Note: the PDK is modified. The flow below ran on ASAP7 with modified .lib files, in which the cells' delays, pin capacitances and power were randomly rescaled. The results are therefore not those of the original ASAP7. The other PDK files (.lef, .gds, wire RC) are unchanged.

### src/rtl/logic_unit_pkg.sv
// Shared types for the pipelined logic unit: opcodes, flag bundle, widths.
package logic_unit_pkg;

    localparam int LU_OP_W = 3;

    typedef enum logic [LU_OP_W-1:0] {
        LU_AND,
        LU_OR,
        LU_NAND,
        LU_NOR,
        LU_NOTA,
        LU_NOTB,
        LU_XOR,
        LU_XNOR
    } lu_op_e;

    typedef struct packed {
        logic za;
        logic zb;
        logic eq;
        logic gt;
        logic lt;
    } lu_flags_t;

    localparam int LU_FLAGS_W = $bits(lu_flags_t);

endpackage

### src/rtl/lu_reg_slice.sv
// Generic valid/ready register stage; payload only loads on a valid transfer.
module lu_reg_slice #(
    parameter int W = 8
) (
    input  logic         clk,
    input  logic         rst_n,
    input  logic         in_valid,
    output logic         in_ready,
    input  logic [W-1:0] in_data,
    output logic         out_valid,
    input  logic         out_ready,
    output logic [W-1:0] out_data
);

    logic         valid_q;
    logic [W-1:0] data_q;

    // Stage advances when empty or when its content leaves this cycle.
    assign in_ready  = !valid_q || out_ready;
    assign out_valid = valid_q;
    assign out_data  = data_q;

    always_ff @(posedge clk or negedge rst_n) begin
        if (!rst_n) begin
            valid_q <= 1'b0;
            data_q  <= '0;
        end else if (in_ready) begin
            valid_q <= in_valid;
            if (in_valid) begin
                data_q <= in_data;
            end
        end
    end

endmodule

### src/rtl/logic_unit_pipe.sv
// Two-stage pipelined bitwise logic unit with compare flags and tag sideband.
// Optional signed compare mode: define LU_SIGNED_CMP_EN.
module logic_unit_pipe
    import logic_unit_pkg::*;
#(
    parameter int WIDTH = 16,
    parameter int TAG_W = 4
) (
    input  logic               clk,
    input  logic               rst_n,
    input  logic               in_valid,
    output logic               in_ready,
    input  logic [WIDTH-1:0]   in_a,
    input  logic [WIDTH-1:0]   in_b,
    input  logic [2:0]         in_op,
    input  logic [TAG_W-1:0]   in_tag,
`ifdef LU_SIGNED_CMP_EN
    input  logic               in_signed,
`endif
    output logic               out_valid,
    input  logic               out_ready,
    output logic [2*WIDTH-1:0] out_res,
    output logic               out_za,
    output logic               out_zb,
    output logic               out_eq,
    output logic               out_gt,
    output logic               out_lt,
    output logic [TAG_W-1:0]   out_tag
);

    localparam int S1_W = 2*WIDTH + LU_OP_W + TAG_W + 1;
    localparam int S2_W = WIDTH + LU_FLAGS_W + TAG_W;

    logic sgn;
`ifdef LU_SIGNED_CMP_EN
    assign sgn = in_signed;
`else
    assign sgn = 1'b0;
`endif

    logic            s1_valid;
    logic            s2_ready;
    logic [S1_W-1:0] s1_q;

    lu_reg_slice #(.W(S1_W)) u_s1 (
        .clk       (clk),
        .rst_n     (rst_n),
        .in_valid  (in_valid),
        .in_ready  (in_ready),
        .in_data   ({in_a, in_b, in_op, in_tag, sgn}),
        .out_valid (s1_valid),
        .out_ready (s2_ready),
        .out_data  (s1_q)
    );

    logic [WIDTH-1:0]   a;
    logic [WIDTH-1:0]   b;
    logic [LU_OP_W-1:0] op_bits;
    logic [TAG_W-1:0]   tag;
    logic               sgn_q;
    lu_op_e             op;
    logic [WIDTH-1:0]   res;
    lu_flags_t          fl;

    assign {a, b, op_bits, tag, sgn_q} = s1_q;
    assign op = lu_op_e'(op_bits);

    always_comb begin
        res = '0;
        case (op)
            LU_AND:  res = a & b;
            LU_OR:   res = a | b;
            LU_NAND: res = ~(a & b);
            LU_NOR:  res = ~(a | b);
            LU_NOTA: res = ~a;
            LU_NOTB: res = ~b;
            LU_XOR:  res = a ^ b;
            LU_XNOR: res = ~(a ^ b);
            default: res = '0;
        endcase
    end

    // Flags depend on operands only; sign mode affects ordering, not equality.
    always_comb begin
        fl    = '0;
        fl.za = (a == '0);
        fl.zb = (b == '0);
        fl.eq = (a == b);
        if (sgn_q) begin
            fl.gt = $signed(a) > $signed(b);
            fl.lt = $signed(a) < $signed(b);
        end else begin
            fl.gt = a > b;
            fl.lt = a < b;
        end
    end

    logic [S2_W-1:0]  s2_q;
    logic [WIDTH-1:0] res_q;
    lu_flags_t        fl_q;

    lu_reg_slice #(.W(S2_W)) u_s2 (
        .clk       (clk),
        .rst_n     (rst_n),
        .in_valid  (s1_valid),
        .in_ready  (s2_ready),
        .in_data   ({res, fl, tag}),
        .out_valid (out_valid),
        .out_ready (out_ready),
        .out_data  (s2_q)
    );

    assign {res_q, fl_q, out_tag} = s2_q;
    assign out_res = {{WIDTH{1'b0}}, res_q};
    assign out_za  = fl_q.za;
    assign out_zb  = fl_q.zb;
    assign out_eq  = fl_q.eq;
    assign out_gt  = fl_q.gt;
    assign out_lt  = fl_q.lt;

endmodule

### config.mk
export PLATFORM = asap7
export DESIGN_NAME = logic_unit_pipe
export DESIGN_NICKNAME = d
export VERILOG_FILES = /design/src/rtl/logic_unit_pkg.sv /design/src/rtl/lu_reg_slice.sv /design/src/rtl/logic_unit_pipe.sv
export SDC_FILE = /design/constraint.sdc
export NUM_CORES = 1
export LEC_CHECK = 0
export BUFFER_PORTS_ARGS = -buffer_cell BUFx2_ASAP7_75t_R
export CAP_MARGIN = 20
export CORE_MARGIN = 1.5
export CORE_UTILIZATION = 40
export CORNER = WC
export DETAILED_ROUTE_END_ITERATION = 12
export PLACE_DENSITY_LB_ADDON = 0.1
export SKIP_CTS_REPAIR_TIMING = 1
export SYNTH_ARGS = -nofsm -noshare
export SYNTH_HDL_FRONTEND = slang
export SYNTH_SLANG_ARGS = --single-unit
export TNS_END_PERCENT = 1
export WC_NLDM_LIB_FILES = /design/modified/asap7sc7p5t_AO_RVT_SS_nldm_211120.lib /design/modified/asap7sc7p5t_INVBUF_RVT_SS_nldm_220122.lib /design/modified/asap7sc7p5t_OA_RVT_SS_nldm_211120.lib /design/modified/asap7sc7p5t_SIMPLE_RVT_SS_nldm_211120.lib /design/modified/asap7sc7p5t_SEQ_RVT_SS_nldm_220123.lib
### constraint.sdc
# times in ps, capacitances in fF
create_clock -name clk -period 491 [get_ports clk]
set_input_delay 98.2 -clock clk [delete_from_list [all_inputs] [get_ports clk]]
set_output_delay 98.2 -clock clk [all_outputs]
set_load 3 [all_outputs]
### asap7_excerpts/config.mk
# From asap7/config.mk (excerpt)
# A value set with ?= is a default, which the design's own settings replace.
export DONT_USE_CELLS          = *x1p*_ASAP7* *xp*_ASAP7*
export DONT_USE_CELLS          += SDF* ICG*
export IO_PLACER_H             ?= M4
export IO_PLACER_V             ?= M5
export MIN_ROUTING_LAYER       ?= M2
export MIN_CLK_ROUTING_LAYER   ?= M4
export MAX_ROUTING_LAYER       ?= M7
### asap7_excerpts/tech.lef
# From asap7/lef/asap7_tech_1x_201209.lef (excerpt)
LAYER M2
  TYPE ROUTING ;
  DIRECTION HORIZONTAL ;
  WIDTH 0.018 ;
  PITCH 0.045 0.036 ;
END M2
LAYER M3
  TYPE ROUTING ;
  DIRECTION VERTICAL ;
  PITCH 0.036 ;
  WIDTH 0.018 ;
END M3
LAYER M4
  TYPE ROUTING ;
  DIRECTION HORIZONTAL ;
  PITCH 0.048 ;
  WIDTH 0.024 ;
END M4
LAYER M5
  TYPE ROUTING ;
  DIRECTION VERTICAL ;
  PITCH 0.048 ;
  WIDTH 0.024 ;
END M5
LAYER M6
  TYPE ROUTING ;
  DIRECTION HORIZONTAL ;
  PITCH 0.064 ;
  WIDTH 0.032 ;
END M6
LAYER M7
  TYPE ROUTING ;
  DIRECTION VERTICAL ;
  PITCH 0.064 ;
  WIDTH 0.032 ;
  TYPE ROUTING ;
  DIRECTION VERTICAL ;
END M7
# From asap7/lef/asap7sc7p5t_28_R_1x_220121a.lef (excerpt)
SITE asap7sc7p5t
  CLASS CORE ;
  SIZE 0.054 BY 0.270 ;
END asap7sc7p5t
### asap7_excerpts/setRC.tcl
# From asap7/setRC.tcl (excerpt)
# Resistance in kohm and capacitance in fF, per um of wire. Final timing uses extracted values instead.
set_layer_rc -layer M2 -resistance 4.62311E-02 -capacitance 1.84542E-01
set_layer_rc -layer M3 -resistance 3.63251E-02 -capacitance 1.53955E-01
set_layer_rc -layer M4 -resistance 2.03083E-02 -capacitance 1.89434E-01
set_layer_rc -layer M5 -resistance 1.93005E-02 -capacitance 1.71593E-01
set_layer_rc -layer M6 -resistance 1.18619E-02 -capacitance 1.76146E-01
set_layer_rc -layer M7 -resistance 1.25311E-02 -capacitance 1.47030E-01
set_wire_rc -signal -resistance 3.23151E-02 -capacitance 1.73323E-01
set_wire_rc -clock -resistance 5.13971E-02 -capacitance 1.44549E-01
### asap7_excerpts/modified/cells.lib
/* modified .lib (not the original values) */
/* Excerpt of the modified library that the flow read. It holds, for a selection of cell families,
   the type with the most total area after synthesis. Some cells of the worst setup path after
   layout are included. Some of that path's arcs have their delay table, with only the index points
   near the path's slews and loads. Where several tables fit an arc's edges, the slowest sets its
   delay; tables that set no delay on this path are left out. The other tables are samples, cut to
   their first index points. All files have the units and conditions of the first. Everything else
   is left out. */
/* /design/modified/asap7sc7p5t_AO_RVT_SS_nldm_211120.lib (modified) */
library (asap7sc7p5t_AO_RVT_SS_nldm_211120) {
  delay_model : table_lookup;
  capacitive_load_unit (1,ff);
  leakage_power_unit : "1pW";
  time_unit : "1ps";
  voltage_unit : "1V";
  input_threshold_pct_fall : 50;
  input_threshold_pct_rise : 50;
  nom_voltage : 0.63;
  output_threshold_pct_fall : 50;
  output_threshold_pct_rise : 50;
  slew_lower_threshold_pct_fall : 10;
  slew_lower_threshold_pct_rise : 10;
  slew_upper_threshold_pct_fall : 90;
  slew_upper_threshold_pct_rise : 90;
  lu_table_template (delay_template_7x7_x1) {
    variable_1 : input_net_transition;
    variable_2 : total_output_net_capacitance;
  }
  power_lut_template (power_template_7x7_x1) {
    variable_1 : input_transition_time;
    variable_2 : total_output_net_capacitance;
  }
  cell (AO21x1_ASAP7_75t_R) {
    area : 0.08748;
    leakage_power () {
      value : 2664.6;
    }
    pin (Y) {
      direction : output;
      function : "(A1 * A2) + (B)";
      internal_power () {
        related_pin : "B";
        when : "(!A1 * !A2)";
        rise_power (power_template_7x7_x1) {
          index_1 ("5, 10");
          index_2 ("0.72, 1.44");
          values ( \
            "0.0610999, 0.0631042", \
            "0.05933, 0.0614119" \
          );
        }
      }
    }
    pin (A1) {
      direction : input;
      capacitance : 0.535086;
    }
    pin (A2) {
      direction : input;
      capacitance : 0.549382;
    }
    pin (B) {
      direction : input;
      capacitance : 0.550307;
    }
  }
  cell (AO22x2_ASAP7_75t_R) {
    area : 0.1458;
    pin (Y) {
      direction : output;
      function : "(A1 * A2) + (B1 * B2)";
      timing () {
        related_pin : "A2";
        timing_sense : positive_unate;
        timing_type : combinational;
        when : "(A1 * !B1 * B2)";
        cell_fall (delay_template_7x7_x1) {
          index_1 ("20, 40");
          index_2 ("1.44, 2.88");
          values ( \
            "66.9964, 75.3854", \
            "74.5513, 82.9076" \
          );
        }
      }
    }
    pin (A1) {
      direction : input;
      capacitance : 0.489667;
    }
    pin (A2) {
      direction : input;
      capacitance : 0.53746;
    }
    pin (B1) {
      direction : input;
      capacitance : 0.52449;
    }
    pin (B2) {
      direction : input;
      capacitance : 0.565251;
    }
  }
}
/* /design/modified/asap7sc7p5t_INVBUF_RVT_SS_nldm_220122.lib (modified) */
library (asap7sc7p5t_INVBUF_RVT_SS_nldm_211120) {
  lu_table_template (delay_template_7x7_x1) {
    variable_1 : input_net_transition;
    variable_2 : total_output_net_capacitance;
  }
  cell (BUFx2_ASAP7_75t_R) {
    area : 0.0729;
    leakage_power () {
      value : 3960.39;
    }
    pin (Y) {
      direction : output;
      function : "A";
      timing () {
        related_pin : "A";
        timing_sense : positive_unate;
        timing_type : combinational;
        cell_rise (delay_template_7x7_x1) {
          index_1 ("5, 10");
          index_2 ("1.44, 2.88, 5.76");
          values ( \
            "23.6749, 28.8137, 38.1844", \
            "25.5151, 30.6768, 39.9512" \
          );
        }
      }
    }
    pin (A) {
      direction : input;
      capacitance : 0.592605;
    }
  }
  cell (INVx1_ASAP7_75t_R) {
    area : 0.04374;
    leakage_power () {
      value : 1393.1;
    }
    pin (Y) {
      direction : output;
      function : "!A";
      timing () {
        related_pin : "A";
        timing_sense : negative_unate;
        timing_type : combinational;
        cell_fall (delay_template_7x7_x1) {
          index_1 ("40, 80");
          index_2 ("0.72, 1.44");
          values ( \
            "22.0944, 28.9462", \
            "29.7963, 39.6735" \
          );
        }
      }
    }
    pin (A) {
      direction : input;
      capacitance : 0.607704;
    }
  }
}
/* /design/modified/asap7sc7p5t_OA_RVT_SS_nldm_211120.lib (modified) */
library (asap7sc7p5t_OA_RVT_SS_nldm_211120) {
  lu_table_template (delay_template_7x7_x1) {
    variable_1 : input_net_transition;
    variable_2 : total_output_net_capacitance;
  }
  cell (OA211x2_ASAP7_75t_R) {
    area : 0.11664;
    leakage_power () {
      value : 2850.79;
    }
    pin (Y) {
      direction : output;
      function : "(A1 * B * C) + (A2 * B * C)";
    }
    pin (A1) {
      direction : input;
      capacitance : 0.583748;
    }
    pin (A2) {
      direction : input;
      capacitance : 0.62101;
    }
    pin (B) {
      direction : input;
      capacitance : 0.470775;
    }
    pin (C) {
      direction : input;
      capacitance : 0.483951;
    }
  }
  cell (OAI22x1_ASAP7_75t_R) {
    area : 0.1458;
    pin (Y) {
      direction : output;
      function : "(!A1 * !A2) + (!B1 * !B2)";
      timing () {
        related_pin : "B1";
        timing_sense : negative_unate;
        timing_type : combinational;
        when : "(A1 * A2 * !B2)";
        cell_rise (delay_template_7x7_x1) {
          index_1 ("40, 80");
          index_2 ("0.72, 1.44, 2.88");
          values ( \
            "23.5315, 28.2111, 36.6875", \
            "29.2496, 34.9005, 44.8707" \
          );
        }
      }
    }
    pin (A1) {
      direction : input;
      capacitance : 1.27242;
    }
    pin (A2) {
      direction : input;
      capacitance : 1.45098;
    }
    pin (B1) {
      direction : input;
      capacitance : 1.16122;
    }
    pin (B2) {
      direction : input;
      capacitance : 1.33963;
    }
  }
}
/* /design/modified/asap7sc7p5t_SIMPLE_RVT_SS_nldm_211120.lib (modified) */
library (asap7sc7p5t_SIMPLE_RVT_SS_nldm_211120) {
  lu_table_template (delay_template_7x7_x1) {
    variable_1 : input_net_transition;
    variable_2 : total_output_net_capacitance;
  }
  power_lut_template (power_template_7x7_x1) {
    variable_1 : input_transition_time;
    variable_2 : total_output_net_capacitance;
  }
  cell (AND4x1_ASAP7_75t_R) {
    area : 0.10206;
    leakage_power () {
      value : 2503.95;
    }
    pin (Y) {
      direction : output;
      function : "(A * B * C * D)";
      timing () {
        related_pin : "A";
        timing_sense : positive_unate;
        timing_type : combinational;
        cell_rise (delay_template_7x7_x1) {
          index_1 ("5, 10");
          index_2 ("0.72, 1.44, 2.88");
          values ( \
            "35.2644, 41.1275, 51.0769", \
            "36.1991, 42.0412, 51.9164" \
          );
        }
      }
    }
    pin (A) {
      direction : input;
      capacitance : 0.691326;
    }
    pin (B) {
      direction : input;
      capacitance : 0.638676;
    }
    pin (C) {
      direction : input;
      capacitance : 0.634136;
    }
    pin (D) {
      direction : input;
      capacitance : 0.658101;
    }
  }
  cell (MAJx2_ASAP7_75t_R) {
    area : 0.13122;
    leakage_power () {
      value : 4789.36;
    }
    pin (Y) {
      direction : output;
      function : "(A * B) + (A * C) + (B * C)";
      timing () {
        related_pin : "A";
        timing_sense : positive_unate;
        timing_type : combinational;
        cell_rise (delay_template_7x7_x1) {
          index_1 ("5, 10");
          index_2 ("1.44, 2.88");
          values ( \
            "43.7598, 51.8873", \
            "45.8649, 53.9697" \
          );
        }
      }
    }
    pin (A) {
      direction : input;
      capacitance : 0.639262;
    }
    pin (B) {
      direction : input;
      capacitance : 1.20316;
    }
    pin (C) {
      direction : input;
      capacitance : 1.01501;
    }
  }
  cell (NAND2x1_ASAP7_75t_R) {
    area : 0.08748;
    leakage_power () {
      value : 1274.88;
    }
    pin (Y) {
      direction : output;
      function : "(!A) + (!B)";
      timing () {
        related_pin : "A";
        timing_sense : negative_unate;
        timing_type : combinational;
        cell_rise (delay_template_7x7_x1) {
          index_1 ("5, 10");
          index_2 ("0.72, 1.44, 2.88");
          values ( \
            "12.6808, 16.7017, 24.5741", \
            "14.0737, 18.1291, 26.0342" \
          );
        }
      }
    }
    pin (A) {
      direction : input;
      capacitance : 0.924899;
    }
    pin (B) {
      direction : input;
      capacitance : 0.924444;
    }
  }
  cell (NOR2x1_ASAP7_75t_R) {
    area : 0.08748;
    leakage_power () {
      value : 2826.79;
    }
    pin (Y) {
      direction : output;
      function : "(!A * !B)";
      timing () {
        related_pin : "A";
        timing_sense : negative_unate;
        timing_type : combinational;
        cell_rise (delay_template_7x7_x1) {
          index_1 ("5, 10");
          index_2 ("0.72, 1.44");
          values ( \
            "15.7575, 21.0121", \
            "17.6018, 22.8954" \
          );
        }
      }
      internal_power () {
        related_pin : "B";
        rise_power (power_template_7x7_x1) {
          index_1 ("5, 10, 20");
          index_2 ("0.72, 1.44");
          values ( \
            "0.123553, 0.125352", \
            "0.120241, 0.122398", \
            "0.117568, 0.119323" \
          );
        }
      }
    }
    pin (A) {
      direction : input;
      capacitance : 0.959009;
    }
    pin (B) {
      direction : input;
      capacitance : 0.974767;
    }
  }
  cell (OR3x1_ASAP7_75t_R) {
    area : 0.08748;
    leakage_power () {
      value : 1994.89;
    }
    pin (Y) {
      direction : output;
      function : "(A) + (B) + (C)";
      timing () {
        related_pin : "A";
        timing_sense : positive_unate;
        timing_type : combinational;
        cell_rise (delay_template_7x7_x1) {
          index_1 ("5, 10");
          index_2 ("0.72, 1.44, 2.88");
          values ( \
            "19.0583, 23.8864, 33.1382", \
            "20.786, 25.6379, 34.9332" \
          );
        }
      }
    }
    pin (A) {
      direction : input;
      capacitance : 0.565654;
    }
    pin (B) {
      direction : input;
      capacitance : 0.52623;
    }
    pin (C) {
      direction : input;
      capacitance : 0.526767;
    }
  }
  cell (TIEHIx1_ASAP7_75t_R) {
    area : 0.04374;
    leakage_power () {
      value : 1.35422;
    }
    pin (H) {
      direction : output;
      function : "1";
    }
  }
  cell (XNOR2x2_ASAP7_75t_R) {
    area : 0.16038;
    leakage_power () {
      value : 4296.75;
    }
    pin (Y) {
      direction : output;
      function : "(A * B) + (!A * !B)";
      timing () {
        related_pin : "A";
        timing_sense : positive_unate;
        timing_type : combinational;
        when : "B";
        cell_rise (delay_template_7x7_x1) {
          index_1 ("5, 10");
          index_2 ("1.44, 2.88");
          values ( \
            "35.4485, 41.9905", \
            "36.9196, 43.464" \
          );
        }
      }
    }
    pin (A) {
      direction : input;
      capacitance : 1.30818;
    }
    pin (B) {
      direction : input;
      capacitance : 1.24525;
    }
  }
}
/* /design/modified/asap7sc7p5t_SEQ_RVT_SS_nldm_220123.lib (modified) */
library (asap7sc7p5t_SEQ_RVT_SS_nldm_220123) {
  lu_table_template (delay_template_7x7) {
    variable_1 : input_net_transition;
    variable_2 : total_output_net_capacitance;
  }
  power_lut_template (passive_power_template_7x1) {
    variable_1 : input_transition_time;
  }
  cell (DFFASRHQNx1_ASAP7_75t_R) {
    area : 0.37908;
    leakage_power () {
      value : 9930.89;
    }
    pin (QN) {
      direction : output;
      function : "IQN";
      timing () {
        related_pin : "CLK";
        timing_sense : non_unate;
        timing_type : rising_edge;
        cell_rise (delay_template_7x7) {
          index_1 ("20, 40");
          index_2 ("1.44, 2.88");
          values ( \
            "103.385, 119.022", \
            "111.414, 127.048" \
          );
        }
      }
    }
    pin (CLK) {
      direction : input;
      capacitance : 0.4904;
      internal_power () {
        when : "(!D * !RESETN * !SETN * !QN)";
        rise_power (passive_power_template_7x1) {
          index_1 ("5, 10");
          values ( \
            "0.131606, 0.130632" \
          );
        }
      }
    }
    pin (D) {
      direction : input;
      capacitance : 0.596426;
    }
    pin (RESETN) {
      direction : input;
      capacitance : 0.795548;
    }
    pin (SETN) {
      direction : input;
      capacitance : 1.15984;
    }
    ff (IQN,IQNN) {
      clear : "!SETN";
      clocked_on : "CLK";
      next_state : "!D";
      preset : "!RESETN";
    }
  }
}
The following results are with the modified .lib, not the original.
# Use of the excerpt's cells after synthesis
# synth_cells_by_type
cell,count,total_area_um2
DFFASRHQNx1,66,25.019
AO21x1,95,8.311
NOR2x1,53,4.636
BUFx2,51,3.718
OA211x2,23,2.683
XNOR2x2,16,2.566
INVx1,55,2.406
NAND2x1,27,2.362
AND4x1,13,1.327
OR3x1,11,0.962
MAJx2,3,0.394
AO22x2,1,0.146
OAI22x1,1,0.146
TIEHIx1,1,0.044
types not in the excerpt (17),72,7.596
all cells,488,62.315

# Worst setup path after layout, arc by arc
# Extracted parasitics: loads include the wires, and delays are computed at the effective capacitance, not at the whole load.
# layout_path_start
path_kind,register to register
launch_clock_arrival_ps,90.2
# layout_path_arcs
cell,arc,edge_in_out,input_wire_delay_ps,input_transition_ps,load_cap_fF,arc_delay_ps
DFFASRHQNx1,CLK -> QN,rise -> rise,0.0,32.3,1.66,110.6
INVx1,A -> Y,rise -> fall,0.2,52.0,1.42,31.9
AO22x2,A2 -> Y,fall -> fall,0.2,33.3,1.52,72.4
AO21x1,A1 -> Y,fall -> fall,0.2,30.1,0.63,56.8
AO22x1,B2 -> Y,fall -> fall,0.1,25.7,0.58,64.2
AO221x1,A2 -> Y,fall -> fall,0.1,25.3,2.31,93.6
OAI22x1,B1 -> Y,fall -> rise,0.4,56.4,0.65,25.4
# layout_capture
t_arrival_ps,546.2
required_ps,544.4
slack_ps,-1.8

The following results are with the modified .lib, not the original.
==> metrics.md <==
| Metric | Value |
|---|---|
| Run status | complete, but fails checks |
| Failing checks | negative setup slack |
| Count leader, synth | AO21x1 |
| Asr flop ratio synth | 1.000 |
| Critical path class | reg -> reg |
| Startpoint class of the critical path | flip-flop |
| Accumulated negative setup slack | -1.775 ps |
| Max H-tree Level | 3 |
| Post-Synthesis Cell Area | roughly 62 um2 |
| Vias per inst | ~6.4 |
| CP Capture Type | flip-flop |
| Critical-path cell list | INVx1 -> AO22x2 -> AO21x1 -> AO22x1 -> AO221x1 -> OAI22x1 |
| Synthesis-stage register bit count | 66 |
| Max Freq | 2029 MHz |
| Hold Violations, Final | 0 |
| # clock sinks | 66 |
| Yosys warning total | 1 |
| Fin crit period | ~490 ps |
| Global route overflow | 0 |
| Ranking of synthesized cells by area | DFFASRHQNx1 (40%), AO21x1 (13%), NOR2x1 (7.4%) |
| Post-route DRC | 0 |
| Max VDD drop | 1229 uV |
| Chip Height | around 15 um |
| RePlAce Congestion | roughly 0.54 |
| Setup violations, final | 1 |
| Compound-Gate Fraction of Synth Area | 0.2496 |
| Max Root-Sink Buffers | 2 |
| Adder-cell share of the synthesized area | 0.006317 |
| Crit path DAT | approximately 550 ps |
| Root Driver | BUFx4 |
| Main combinational cell family by area after synthesis | compound AO/OA/AOI/OAI gates |
| Post-synthesis instance total | 488 |
| RSZ-0062 raised after global routing | true |
| P&R area growth vs syn | 22.46% |
| Final Cycle Share | 1.004 |
| Final net count | ~690 |
| Top-Level Pins | 86 |
| Initial Utilization | 0.4129 |
| Core area | around 150 um2 |
| Total track usage | 0.07156 |
| CP max-delay cell | DFFASRHQNx1 |
| Synth top area share | 0.4015 |
| Inserted Clock Buffers | 9 |
| Pre-CTS setup slack | -8.334 ps |
| Sequential share of the synthesized area | 0.4015 |
| M3 WL | between 500 and 600 um |
| Via count | 4789 |
| Antenna cells | 0 |
| Post-DP Area | approximately 74 um2 |
| Vias in the first global route | around 4300 |
| DRT Pass-1 Iters | 4 |
| Die ar. | approximately 240 um2 |
| Slew Limit Headroom | 0.4510 |
| Post-route ant nets | 0 |
| HPWL Detailed | between 1 and 1.5 mm |
| Number of DRC markers in iteration 0 | 120 |
| Crit path largest cell delay | around 110 ps |
| Area leader, netlist | DFFASRHQNx1 |
| Critical Path RT | 544 ps |
| Worst-path clk slew | 32 ps |
| Clock latency on the worst-skew pair | between 90 and 100 ps |
| Port buffer count | between 60 and 70 |
| Tightest Pin Transition | between 150 and 200 ps |
| Post-route cell area | roughly 76 um2 |
| Ys flop type | DFFASRHQNx1 |
| Final slew viol count | 0 |
| Die width | ~15 um |
| Leakage power | 1351 nW |
| Pwr per Cell Area | between 5000 and 6000 nW/um2 |
| PnR worst setup slack | -1.775 ps |
| Detail Route M4 WL | between 100 and 150 um |
| First-pass GRT wire length | approximately 2.2 mm |
| DRT M2 WL | around 630 um |
| Pin count of the biggest net entering global routing | between 70 and 80 |
| Cells after DPL | around 720 |
| Final Skew | roughly 8 ps |
| Non-Filler Instances | around 740 |
| Fraction of layout cells with a size suffix above 1 | 0.3415 |
| Max-Cap Viols | 0 |
| CTS tree | built |
| Routed wire length | ~1.4 mm |
| Mean area per synthesized cell | roughly 0.13 um2 |
| WL/cell | ~1.9 um |
| Xor/xnor cell area share of the yosys netlist | 0.04890 |
| Post-synthesis simple-gate area fraction | 0.1872 |
| Maximum fanout along the worst path | 2 |
| Row Count | 45 |
| Synth unique cells | 31 |
| Commonest cells post-synth | AO21x1 (95), DFFASRHQNx1 (66), INVx1 (55) |
| Hold WC Path Type | in -> reg |
## logic make-up after synthesis
family                     count (synthesis)
other                                      2
xor gates and xnor gates                  19
AOI/OAI and AO/OA                        157
and+or+nand+nor                          130
DFF                                       66
adders and majority gates                  3
buffers and inverters                    111
## registers in the layout, indices dropped and copies added (netlist names)
| name | flops |
|---|---|
| u_s2.out_data | 25 |
| u_s1.out_valid | 1 |
| u_s1.out_data | 39 |
| u_s2.out_valid | 1 |
## through the flow
stage          utilization  hold slack (ps)  power (W)
3_3_place_gp        0.4906            96.93  0.0003068
3_5_place_dp        0.4906            99.96  0.0003077
2_1_floorplan            -            65.43  0.0002604
4_1_cts             0.5030            10.90  0.0004021
6_report            0.5057            14.65  0.0004008
5_1_grt             0.5057            7.188  0.0004208
## layout make-up
| type | instances | area [um2] |
|---|---|---|
| Clock buffer | 14 | 1.793 |
| Clock inverter | 1 | 0.07290 |
| Fill cell | 881 | 74.59 |
| Inverter | 56 | 2.493 |
| Multi-Input combinational cell | 309 | 30.72 |
| Sequential cell | 66 | 25.02 |
| Tap cell | 90 | 2.624 |
| Tie cell | 82 | 3.587 |
| Timing Repair Buffer | 125 | 10.00 |
## placed cells by master, fill, tap and decap left out, types with 2 or more instances in the layout
cell | Yosys | final
BUFx2 | 51 | 108
AO21x1 | 95 | 95
DFFASRHQNx1 | 66 | 66
TIEHIx1 | 1 | 66
INVx1 | 55 | 54
NOR2x1 | 53 | 53
NAND2x1 | 27 | 27
OA211x2 | 23 | 23
OA21x2 | 20 | 20
XNOR2x2 | 16 | 16
TIELOx1 | 1 | 16
AND4x1 | 13 | 13
OR3x1 | 11 | 11
AND2x2 | 10 | 9
BUFx4 | 0 | 9
BUFx6f | 0 | 9
AND3x1 | 8 | 8
AOI21x1 | 7 | 7
BUFx3 | 4 | 7
BUFx8 | 0 | 5
OR2x2 | 4 | 4
XOR2x2 | 3 | 3
AOI22x1 | 3 | 3
AND5x1 | 3 | 3
AO22x1 | 3 | 3
MAJx2 | 3 | 3
INVx3 | 1 | 2
## critical path: cells and delay by family (launching register included)
family          cells  cell delay, ps
compound gates      5             312
flops               1             111
buf+inv             1              32
## per-layer routing
layer  track usage  share of wire
M7               0              0
M6               0              0
M5         0.02511          0.036
M4         0.02118           0.10
M3          0.1210           0.42
M2          0.1859           0.44
## path summary, 6_finish.rpt
| kind | from | to | slack [ps] | cells past startpoint |
|---|---|---|---|---|
| worst max-delay path | u_s1.out_data[36]$_DFFE_PN0P_ | u_s2.out_data[4]$_DFFE_PN0P_ | -2 | 6 |
| worst min-delay path | out_ready | u_s2.out_valid$_DFFE_PN0P_ | 15 | 2 |
| worst max register to register | u_s1.out_data[36]$_DFFE_PN0P_ | u_s2.out_data[4]$_DFFE_PN0P_ | -2 | 6 |
| worst min register to register | u_s2.out_data[4]$_DFFE_PN0P_ | u_s2.out_data[4]$_DFFE_PN0P_ | 100 | 1 |
| max in group asynchronous | rst_n | u_s2.out_data[17]$_DFFE_PN0P_ | 335 | 2 |
| min in group asynchronous | rst_n | u_s1.out_data[7]$_DFFE_PN0P_ | 20 | 1 |
## report_power, final
group	switching [W]	internal (W)	total (W)
combinational	0.000112	0.0000913	0.000204
sequential	0.0000190	0.0000839	0.000103
clock	0.0000456	0.0000476	0.0000933
total	0.000177	0.000223	0.000401
Power figures use the tool's default switching activity.
